### src/rtl/clk_div_sync.sv
// Programmable integer divider on clk_mux1 with a toggle-handshake ratio update.
// New ratios take effect only at a period boundary, so clk_o never produces a runt phase.
module clk_div_sync #(
   parameter int CNT_W   = 8,
   parameter int DEF_DIV = 2
) (
   input  logic             clk_mux1,
   input  logic             rst_n,
   input  logic [CNT_W-1:0] div_val,
   input  logic             req_tgl,
   output logic             ack_tgl,
   output logic             clk_o,
   output logic             clk_en,
   output logic             busy
);

   typedef enum logic {RUN, PEND} state_t;

   state_t           state, state_nxt;
   logic             req_meta, req_s;
   logic [CNT_W-1:0] cnt, cnt_nxt;
   logic [CNT_W-1:0] ratio, ratio_nxt;
   logic [CNT_W-1:0] shadow;
   logic             pending, wrap, capture, load;

   assign pending = (req_s != ack_tgl);
   assign wrap    = (cnt == ratio - CNT_W'(1));

   always_ff @(posedge clk_mux1 or negedge rst_n) begin
      if (!rst_n) begin
         req_meta <= 1'b0;
         req_s    <= 1'b0;
      end else begin
         req_meta <= req_tgl;
         req_s    <= req_meta;
      end
   end

   always_ff @(posedge clk_mux1 or negedge rst_n) begin
      if (!rst_n) state <= RUN;
      else        state <= state_nxt;
   end

   always_comb begin
      state_nxt = state;
      capture   = 1'b0;
      load      = 1'b0;
      case (state)
         RUN: begin
            if (pending) begin
               state_nxt = PEND;
               capture   = 1'b1;
            end
         end
         PEND: begin
            if (wrap) begin
               state_nxt = RUN;
               load      = 1'b1;
            end
         end
         default: state_nxt = RUN;
      endcase
   end

   // A load always coincides with wrap, so the new period starts from cnt=0 either way.
   assign cnt_nxt   = wrap ? '0 : cnt + CNT_W'(1);
   assign ratio_nxt = load ? shadow : ratio;

   always_ff @(posedge clk_mux1 or negedge rst_n) begin
      if (!rst_n) begin
         cnt     <= '0;
         ratio   <= CNT_W'(DEF_DIV);
         shadow  <= CNT_W'(DEF_DIV);
         busy    <= 1'b0;
         ack_tgl <= 1'b0;
         clk_en  <= 1'b0;
         clk_o   <= 1'b0;
      end else begin
         cnt    <= cnt_nxt;
         ratio  <= ratio_nxt;
         clk_en <= wrap;
         // Use the incoming ratio so the first period after a load already has the new shape.
         clk_o  <= (ratio_nxt >= CNT_W'(2)) && (cnt_nxt < (ratio_nxt >> 1));
         if (capture) begin
            shadow <= (div_val == '0) ? CNT_W'(1) : div_val;
            busy   <= 1'b1;
         end else if (load) begin
            busy   <= 1'b0;
         end
         if (load) ack_tgl <= req_s;
      end
   end

endmodule

### config.mk
export PLATFORM = ihp-sg13g2
export DESIGN_NAME = clk_div_sync
export DESIGN_NICKNAME = d
export VERILOG_FILES = /design/src/rtl/clk_div_sync.sv
export SDC_FILE = /design/constraint.sdc
export NUM_CORES = 1
export LEC_CHECK = 0
export BUFFER_PORTS_ARGS = -buffer_cell sg13g2_buf_4
export CAP_MARGIN = 10
export CORE_MARGIN = 20
export CORE_UTILIZATION = 35
export DETAILED_ROUTE_END_ITERATION = 6
export PLACE_DENSITY = 0.51
export SLEW_MARGIN = 20
export SYNTH_ARGS = -nofsm -noshare
export SYNTH_HDL_FRONTEND = slang
export SYNTH_SLANG_ARGS = --single-unit
### constraint.sdc
create_clock -name clk_mux1 -period 4.25 [get_ports clk_mux1]
set_input_delay 0.425 -clock clk_mux1 [delete_from_list [all_inputs] [get_ports clk_mux1]]
set_output_delay 0.425 -clock clk_mux1 [all_outputs]
set_load 0.01 [all_outputs]
After elaboration in Yosys (flattened, before gate mapping) --
Index checks and enable logic that the tools add are counted.
Storage, ports and cells: register bits after elaboration 31, input bits 11, output and inout port bits 4, word-level logic and storage cells 31
Operators by class: add/sub/neg operators 2, $lt $le $gt $ge 2, equality and inequality tests 2, multiplexer cells 11, bitwise operators 1, reductions and logical operators 3
Operators with widths (count):
- 8-bit 2-to-1 mux | 3
- 8-bit by 1-bit adder with 8-bit output (second input constant) | 1
- 8-bit == test | 1
- 8-bit by 2-bit >= comparator with 1-bit output (second input constant) | 1
- 8-bit logical NOT | 1
- 8-bit by 7-bit < comparator with 1-bit output | 1
- 8-bit by 1-bit subtractor with 8-bit output (second input constant) | 1
- 1-bit 2-to-1 mux | 7
- 1-bit case mux with 2 select lines | 1
- 2-bit nonzero test | 1
- 1-bit logical AND | 1
- 1-bit != test | 1
- 1-bit NOT | 1

Longest topological paths before layout --
Gate-level depths: netlist of run 1.
depth after elaboration 7, depth in mapped cells 11

Least setup slack after synthesis of run 1 --
Ideal clock, no wire load.
path kind reg2reg, start reg cnt[7], end reg clk_o, arrival 1.371 ns, required time 4.118 ns, setup slack 2.747 ns, cell stages (with the launch flop) 11, path buffers 1, clock period less this slack 1.503 ns, cells stage by stage dfrbpq_1 xnor2_1 mux2_2 mux2_1 a221oi_1 and2_1 buf_8 mux2_2 a22oi_1 a21o_1 nand4_1
On the way: longest elaborated chain between the ends 6, elaborated cells between the ends (all ways) 9
RTL lines:
- start: declaration | line 21 | logic [CNT_W-1:0] cnt, cnt_nxt;
- start signal: assignment | line 79 | cnt <= cnt_nxt;
- branches (longest 5 deep; another with 8-bit by 1-bit adder with 8-bit output)
- 1-bit logical AND * | line 83 | clk_o <= (ratio_nxt >= CNT_W'(2)) && (cnt_nxt < (ratio_nxt >> 1));
- end signal: assignment | line 83
- end: declaration | line 12 | output logic clk_o,
Mark *: on every way between the ends. A chain may end at the register's enable or synchronous reset.

Worst setup path in the final report of run 1 --
start reg ratio[1], end reg clk_o
On the way: longest elaborated chain between the ends 7, elaborated cells between the ends (all ways) 9
RTL lines:
- start: declaration | line 22 | logic [CNT_W-1:0] ratio, ratio_nxt;
- start signal: assignment | line 72 | ratio <= CNT_W'(DEF_DIV);
- start signal: assignment | line 80 | ratio <= ratio_nxt;
- 8-bit by 1-bit subtractor with 8-bit output | line 27 | assign wrap = (cnt == ratio - CNT_W'(1));
- 8-bit == test | line 27
- 1-bit 2-to-1 mux | line 56 | if (wrap) begin
- 1-bit 2-to-1 mux | line 48 | case (state)
- 8-bit 2-to-1 mux | line 67 | assign ratio_nxt = load ? shadow : ratio;
- 8-bit by 2-bit >= comparator with 1-bit output / 8-bit by 7-bit < comparator with 1-bit output (equally long branches) | line 83
- 1-bit logical AND * | line 83
Every way passes the cells marked *; elsewhere a longest branch is shown, timed or not.

==> summary.md, run 1 <==
| Metric | Value |
|---|---|
| Clock Skew | 3.26 ps |
| Final hold violation count | 0 |
| Post-CTS sizing | 0 |
| Cells after synthesis | 173 |
| First drt pass iteration count | 4 |
| DR iter-0 viols | 100 |
| Die width | 134 um |
| Sequential-to-total area share from yosys stat | 0.496 |
| Avg Inst Size Synth | 17.7 um2 |
| NetSw | 0.327 mW |
| Worst skew pair latency | 220 ps |
| Sw frac | 0.275 |
| DP HPWL | 3900 um |
| Worst path max stage delay | 200 ps |
| WL per Instance | 24.7 um |
| Sequential power share | 0.552 |
| Leakage Power | 332 nW |
| FMAX | 566 MHz |
| Clock power share | 0.122 |
| Max-fanout violation count | 0 |
| Vias | 1263 |
| Max Slew Vio Count | 0 |
| Clock Pin Slew Worst Setup and Hold Paths | 40 ps |
| Fillers | 529 |
| Register area | 1520 um2 |
| Placer congestion estimate | 0.493 |
| Power share of the combinational group | 0.326 |
| Drt via density | 6.25 |
| Ant. Diodes | 0 |
| Cell Pwr Density | 351 nW/um2 |
| Initial antenna violation count | 0 |
| CP required | 4340 ps |
| Crit path max fanout | 8 |
| First-pass GRT wire length | 8170 um |
| Clock buffer depth | 2 |
| Min cycle time layout | 1770 ps |
| Grt peak-use layer | Metal2 |
| Slew HR | 0.908 |
| Detail Route Antenna Nets | 0 |
| CP Cell Sequence | buf_1 -> nor2b_2 -> nand3_1 -> mux2_1 -> a221oi_1 -> and2_1 -> buf_1 -> nand2_2 -> and2_1 -> o21ai_1 -> nand4_1 |
| Chip height | 134 um |
| Mapped Nets | 184 |
| Grt ovf | 0 |
| IO Count | 15 |
| Grt Metal4 use | 0 |
| CTS root buffer | buf_4 |
| Synth warn | 1 |
| Grt Metal3 use | 0.0681 |
| Multi-input gate area | 1430 um2 |
| Final TNS setup | 0 ps |
| Area Growth Syn to Fin | 10.7% |
| Hold buffer count at CTS | 0 |
| Num CTS Buffers | 9 |
| Row count | 24 |
| Core area | 8450 um2 |
| #FFs+latches synth | 31 |
| Share of cells above drive strength 1 | 0.168 |
| Register-to-register setup slack | 2480 ps |
| TAP cells | 0 |
| Cell area after synthesis | 3060 um2 |
| Crit path buf inv count | 2 |
| CP top delay family | simple AND/OR/NAND/NOR gates |
| CTS tree | built |
| Initial core utilization | 0.363 |
| Status | complete, no violations |
| Largest net degree at the start of global routing | 9 |
| PortBufs | 14 |
| Tot Pwr | 1.19 mW |
| Int Pwr | 0.862 mW |
| Worst vdd ir | 0.00211 V |
| Post-CTS setup buffer count | 0 |
| Worst setup SP type | flop |
| Clock sinks | 31 |
| Final #Nets | 214 |
| WP data arrival | 1860 ps |
| Worst Hold Class | reg -> reg |
| Drt drc | 0 |
| CP Class | reg -> reg |
| GRT Overall Usage | 0.0430 |
| Final setup fails | 0 |
| Worst Max-Slew Pin Slew | 230 ps |
| Worst setup EP type | flop |
| Max-cap viol count | 0 |
| Routed WL | 4990 um |
| Max H-tree Level | 3 |
| Final core utilization | 0.401 |
| DIE AREA | 17800 um2 |
| Metal2 GRT Util | 0.109 |
| RSZ-0062 raised after global routing | false |
| Vias in the first global route | 1300 |
| Synth unique cells | 30 |
| Period utilization | 0.416 |
| Slowest-stage cell, CP | dfrbpq_1 |
[final timing paths]
kind	start	end	cells past startpoint
worst min register to register	req_meta	req_s	0
worst max register to register	ratio[1]	clk_o	11
max in group asynchronous	rst_n	ratio[0]	3
min in group asynchronous	rst_n	req_meta	1
worst min-delay path	req_meta	req_s	0
worst max-delay path	ratio[1]	clk_o	11
[state kept, by name, indices dropped and copies added, names as in the netlist]
| signal | flops |
|---|---|
| ack_tgl | 1 |
| busy | 1 |
| clk_en | 1 |
| clk_o | 1 |
| cnt | 8 |
| ratio | 8 |
| req_meta | 1 |
| req_s | 1 |
| shadow | 8 |
| state | 1 |
[kinds of logic (layout without fill, tap and decap cells)]
group                  after synthesis  count (layout)  synth area share
buffers and inverters               11              40            0.0379
XOR/XNOR                            11              11            0.0521
flip-flops                          31              31             0.496
AND/OR/NAND/NOR                     80              80             0.234
multiplexers                        15              15            0.0930
AO/OA/AOI/OAI                       25              25            0.0870
[power groups by stage]
stage | Combinational (mW) | Sequential (mW) | Clock (mW)
after floorplan | 0.304 | 0.638 | 0
after global placement | 0.389 | 0.662 | 0
after detailed placement | 0.386 | 0.663 | 0
after CTS | 0.389 | 0.658 | 0.152
after global routing | 0.428 | 0.672 | 0.164
final | 0.387 | 0.657 | 0.146
[area by class of cell]
| type | count | area share |
|---|---|---|
| sequential | 31 | 0.448 |
| multi-input combinational | 131 | 0.422 |
| timing repair buffer | 23 | 0.0792 |
| clock buffer | 9 | 0.0385 |
| inverter | 7 | 0.0112 |
| clock inverter | 1 | 0.00161 |
[cells in the final DEF, fill, tap and decap left out]
master and instances:
nand2b_1 5, nor3_1 5, or2_1 2, nand2_2 1, mux2_2 7, nand3_1 10, inv_1 8, a22oi_1 3
a221oi_1 3, buf_1 9, nand3b_1 3, mux2_1 8, nand2_1 12, or2_2 1, nor2_1 17, o21ai_1 9
nor2b_2 1, and2_2 1, xor2_1 5, xnor2_1 6, nor2b_1 6, nand4_1 2, a21oi_1 5, buf_4 23
and3_1 3, and4_1 1, and2_1 7, a21o_1 5, dfrbpq_1 31, nor4_1 3
[per-layer routing]
metal	part of all wire	up-vias	routed length, um
Metal5	0	-	0
Metal4	0.022	0	109
Metal3	0.45	18	2270
Metal2	0.52	561	2610
Metal1	-	684	-
[Yosys cell counts]
cell / count / share of area
xnor2_1: 6 / 0.028
and4_1: 1 / 0.0047
mux2_2: 7 / 0.046
dfrbpq_1: 31 / 0.50
and3_1: 3 / 0.012
or2_2: 1 / 0.0036
nor3_1: 5 / 0.015
xor2_1: 5 / 0.024
a221oi_1: 3 / 0.014
buf_1: 1 / 0.0024
nand2b_1: 5 / 0.015
and2_2: 1 / 0.0036
nor4_1: 3 / 0.011
nand2_1: 12 / 0.028
and2_1: 7 / 0.021
a21oi_1: 5 / 0.015
mux2_1: 8 / 0.047
nand3_1: 10 / 0.030
nor2b_1: 6 / 0.018
nor2b_2: 1 / 0.0041
nand3b_1: 3 / 0.012
buf_8: 3 / 0.023
or2_1: 2 / 0.0059
nand2_2: 1 / 0.0036
nand4_1: 2 / 0.0071
inv_1: 7 / 0.012
a22oi_1: 3 / 0.011
o21ai_1: 9 / 0.027
nor2_1: 17 / 0.040
a21o_1: 5 / 0.021
[per-stage QoR]
stage	cell area, um2	setup WS, ps	std cells	hold slack, ps
2_1_floorplan	3060	2750	173	184
3_3_place_gp	3260	2560	192	187
3_5_place_dp	3260	2480	192	188
4_1_cts	3390	2470	202	200
5_1_grt	3390	2300	202	203
6_report	3390	2480	202	197
(Power assumes the default switching activity.)
==> inputs of run 2 (changes only) <==
- clock period: 4.25 -> 1.7 ns (I/O delays scaled with it)
==> summary.md, run 2 (synthesis gave the netlist of run 1 again) <==
| Metric | Value |
|---|---|
| Largest regs | cnt x8, ratio x8, shadow x8 |
| CP Cell Sequence | xnor2_1 -> mux2_2 -> mux2_1 -> a221oi_1 -> and2_2 -> buf_2 -> buf_2 -> nor3_1 -> a221oi_1 -> o21ai_1 -> nand4_1 |
| DR iter-0 viols | 101 |
| Power share of the combinational group | 0.331 |
| Design area | 3460 um2 |
| Worst Hold Class | in -> reg |
| Leakage Power | 329 nW |
| WP data arrival | 1690 ps |
| Worst path max stage delay | 210 ps |
| Placed cell area | 3270 um2 |
| PortBufs | 14 |
| Min Hold Slack | 37.6 ps |
| WL per Instance | 24.7 um |
| Hold depth | 1 |
| Clock Skew | 4.09 ps |
| Final setup fails | 0 |
| IO Count | 15 |
| Worst hold start | req_tgl |
| Worst setup EP type | flop |
| Placer congestion estimate | 0.488 |
| Vias | 1293 |
| First drt pass iteration count | 4 |
| Core area | 8450 um2 |
| CTS root buffer | buf_4 |
| Largest net degree at the start of global routing | 9 |
| Initial antenna violation count | 0 |
| Max-fanout violation count | 0 |
| Cell Pwr Density | 871 nW/um2 |
| Most frequent cells in the layout | 29 x dfrbpq_1, 23 x buf_4, 16 x nor2_1 |
| Row count | 24 |
| Placement-stage worst setup slack | 31.5 ps |
| Max H-tree Level | 3 |
| Commonest non-fill, non-tap cell in the layout | dfrbpq_1 |
| GRT Overall Usage | 0.0421 |
| Worst Hold End | req_meta |
| DIE AREA | 17800 um2 |
| Drt drc | 0 |
| Crit path max fanout | 8 |
| Area Growth Syn to Fin | 12.9% |
| Worst flop-to-flop path endpoint | clk_o |
| Period utilization | 0.933 |
| RSZ-0062 raised after global routing | false |
| Status | complete, no violations |
| Clock Pin Slew Worst Setup and Hold Paths | 40 ps |
| Sequential power share | 0.549 |
| RR Startpoint | cnt[7] |
| Min cycle time layout | 1590 ps |
| Share of cells above drive strength 1 | 0.201 |
| Final #Nets | 221 |
| Max-cap viol count | 0 |
| Routed WL | 5160 um |
| Final hold violation count | 0 |
| DP HPWL | 4000 um |
| FMAX | 631 MHz |
| TAP cells | 0 |
| Clock sinks | 31 |
| CTS tree | built |
| Int Pwr | 2.18 mW |
| Sw frac | 0.275 |
| Chip height | 134 um |
| Die width | 134 um |
| Drt via density | 6.19 |
| Final worst slack | 114 ps |
| Worst setup SP type | flop |
| Initial core utilization | 0.363 |
| Max Slew Vio Count | 0 |
| Vias in the first global route | 1307 |
| CP top delay family | multiplexers |
| Grt ovf | 0 |
| Worst Max-Slew Pin Slew | 237 ps |
| CP Class | reg -> reg |
| Worst skew pair latency | 220 ps |
| Final TNS setup | 0 ps |
| Num CTS Buffers | 9 |
| Detail Route Antenna Nets | 0 |
| Final core utilization | 0.410 |
| Worst vdd ir | 0.00521 V |
| Ant. Diodes | 0 |
| Slew HR | 0.905 |
| NetSw | 0.830 mW |
| CP required | 1800 ps |
| Slowest-stage cell, CP | dfrbpq_2 |
| Crit path buf inv count | 2 |
| First-pass GRT wire length | 8060 um |
| Clock power share | 0.120 |
| Register-to-register setup slack | 110 ps |
| Path depth of the worst reg2reg path | 11 |
| Clock buffer depth | 2 |
-- run 2: cell types whose count changed in the layout (fill, tap and decap cells not counted), moves of 2 or more --
cell | before | now
dfrbpq_1 | 31 | 29
dfrbpq_2 | 0 | 2
buf_2 | 0 | 3
buf_1 | 9 | 13
-- run 2: worst max-delay path by stage --
| stage | startpoint | to | slack (ps) | depth (start not counted) |
|---|---|---|---|---|
| 2_1_floorplan | cnt[7] | clk_o | 200 | 10 |
| 3_3_place_gp | cnt[7] | clk_o | 80 | 11 |
| 3_5_place_dp | cnt[7] | clk_o | 30 | 11 |
| 4_1_cts | cnt[7] | clk_o | 20 | 11 |
| 5_1_grt | cnt[1] | clk_o | 20 | 11 |
| 6_report | cnt[7] | clk_o | 110 | 11 |
-- run 2: through the flow --
stage / cells / total power [mW]
finish: 209 / 3.01
global route: 209 / 3.18
CTS: 204 / 2.99
detailed placement: 194 / 2.62
global placement: 194 / 2.61
floorplan: 173 / 2.36
-- run 2: power groups by stage --
stage	Clock (mW)	Sequential, mW	Combinational (mW)
finish	0.361	1.65	0.999
global route	0.396	1.70	1.09
CTS	0.372	1.65	0.967
detailed placement	0	1.66	0.960
global placement	0	1.66	0.957
floorplan	0	1.60	0.760
-- run 2: worst reg2reg max path, delay by kind of cell (launching register included) --
kind | cells | stage delay, ps
compound gates | 3 | 270
mux | 2 | 330
flops | 1 | 210
xor+xnor | 1 | 140
simple gates | 3 | 270
buf+inv | 2 | 250
-- run 2: metal layers --
layer / routed length [um] / vias to the layer above / GRT usage
Metal4: 106 / 0 / 0
Metal2: 2730 / 574 / 0.0996
Metal5: 0 / - / 0
Metal3: 2330 / 22 / 0.0719
Metal1: - / 697 / -
-- run 2: area by class of cell --
cell class | count | area [um2]
fillers | 529 | 4990
flip-flops and latches | 31 | 1520
multi-input cells | 131 | 1440
repair buffers | 30 | 325
clock buffers | 9 | 131
inverters | 7 | 38.1
clock inverters | 1 | 5.44
-- run 2: timing repair --
| action | 4_1_cts | 5_1_grt |
|---|---|---|
| gates resized for setup | 0 | 6 |
| hold buffers | 0 | 0 |
| setup buffers | 0 | 5 |
| endpoints found under the setup margin | 0 | 1 |
==> inputs of run 3 (changes only) <==
- CTS_BUF_LIST: default -> sg13g2_buf_8
==> summary.md, run 3 (synthesis gave the netlist of run 1 again) <==
| Metric | Value |
|---|---|
| Max-cap viol count | 0 |
| Clock Skew | 2.85 ps |
| Worst Max-Slew Pin Slew | 240 ps |
| Vias in the first global route | 1309 |
| Final TNS setup | 0 ps |
| Power share of the combinational group | 0.308 |
| CP Class | reg -> reg |
| Ant. Diodes | 0 |
| DR iter-0 viols | 88 |
| Detail Route Antenna Nets | 0 |
| Worst hold start | req_tgl |
| Period utilization | 0.931 |
| First-pass GRT wire length | 8050 um |
| CTS root buffer | buf_8 |
| Initial antenna violation count | 0 |
| Most frequent cells in the layout | 29 x dfrbpq_1, 16 x nor2_1, 14 x buf_4 |
| Int Pwr | 2.38 mW |
| Final #Nets | 221 |
| Metal2 wire length | 2730 um |
| Final setup fails | 0 |
| Initial core utilization | 0.363 |
| Clock power share | 0.180 |
| CP Launch Point | cnt[7] |
| Final core utilization | 0.419 |
| Tot Pwr | 3.24 mW |
| Max H-tree Level | 3 |
| PortBufs | 14 |
| WP data arrival | 1630 ps |
| Status | complete, no violations |
| Metal4 wire length | 96 um |
| Area Growth Syn to Fin | 15.6% |
| WL per Instance | 24.6 um |
| Num CTS Buffers | 9 |
| Crit path max fanout | 8 |
| Chip height | 134 um |
| Sequential power share | 0.511 |
| RR Startpoint | cnt[7] |
| Clock buffer depth | 2 |
| Row count | 24 |
| Worst setup SP type | flop |
| Worst vdd ir | 0.00522 V |
| Core area | 8450 um2 |
| Worst Hold Class | in -> reg |
| Grt ovf | 0 |
| Share of cells above drive strength 1 | 0.201 |
| NetSw | 0.862 mW |
| Worst skew pair latency | 170 ps |
| FMAX | 632 MHz |
| Final hold violation count | 0 |
| Drt via density | 6.15 |
| Die width | 134 um |
| CTS tree | built |
| Slew HR | 0.904 |
| Drt drc | 0 |
| Worst setup EP type | flop |
| Vias | 1286 |
| Max-fanout violation count | 0 |
| Max Slew Vio Count | 0 |
| Min cycle time layout | 1580 ps |
| TAP cells | 0 |
| Routed Metal3 length | 2310 um |
| Clock Pin Slew Worst Setup and Hold Paths | 20 ps |
| IO Count | 15 |
| CP required | 1750 ps |
| First drt pass iteration count | 4 |
| Largest net degree at the start of global routing | 9 |
| Largest regs | cnt x8, ratio x8, shadow x8 |
| DIE AREA | 17800 um2 |
| Clock sinks | 31 |
| Placer congestion estimate | 0.488 |
| DP HPWL | 4000 um |
| GRT Overall Usage | 0.0421 |
| Leakage Power | 328 nW |
| RSZ-0062 raised after global routing | false |
| Routed WL | 5140 um |
| Commonest non-fill, non-tap cell in the layout | dfrbpq_1 |
| Sw frac | 0.266 |
| Cell Pwr Density | 916 nW/um2 |
==> run 3: cell count changes in the layout (fill, tap and decap cells not counted) <==
cell / change
buf_4: -9
buf_8: +9
==> run 3: what timing repair did <==
action / in CTS / in global routing
setup buffers: 0 / 5
hold buffers: 0 / 0
resized for setup: 0 / 6
setup endpoints to repair: 0 / 1
==> run 3: cell type report <==
type / instances / area [um2]
clock inverter: 1 / 5.44
timing repair buffer: 30 / 325
clock buffer: 9 / 212
multi-input combinational: 131 / 1440
inverter: 7 / 38.1
fill: 520 / 4910
sequential: 31 / 1520
==> run 3: power by group through the flow <==
stage,registers (mW),logic [mW],clock network (mW)
after floorplan,1.60,0.760,0
after global placement,1.66,0.957,0
after detailed placement,1.66,0.960,0
after CTS,1.66,0.968,0.598
after global routing,1.70,1.09,0.619
final,1.66,1.00,0.585
==> run 3: routing by layer <==
layer	global-route usage	part of all wire
Metal5	0	0
Metal2	0.0999	0.53
Metal3	0.0719	0.45
Metal4	0	0.019
==> run 3: critical path, cell delays in order (launching register included) <==
cell and delay (ps):
dfrbpq_2 210, xnor2_1 130, mux2_2 210, mux2_1 120, a221oi_1 100, and2_2 160, buf_2 130, buf_2 120
nor3_1 60, a221oi_1 100, o21ai_1 70, nand4_1 50
==> run 3: through the flow <==
stage | setup slack (ps) | hold slack [ps] | area, um2 | std cells
3_5_place_dp | 31.5 | 189 | 3270 | 194
6_report | 117 | 92.5 | 3540 | 209
3_3_place_gp | 75.4 | 187 | 3270 | 194
2_1_floorplan | 197 | 184 | 3060 | 173
5_1_grt | 28.0 | 76.0 | 3540 | 209
4_1_cts | 15.0 | 81.6 | 3490 | 204
==> run 3: worst paths after layout <==
check	slack, ps	to	cells after the start
min in group asynchronous	210	busy	1
max reg2reg	120	clk_o	11
max in group asynchronous	1180	cnt[1]	2
min reg2reg	190	req_s	0
min	90	req_meta	1
max	120	clk_o	11
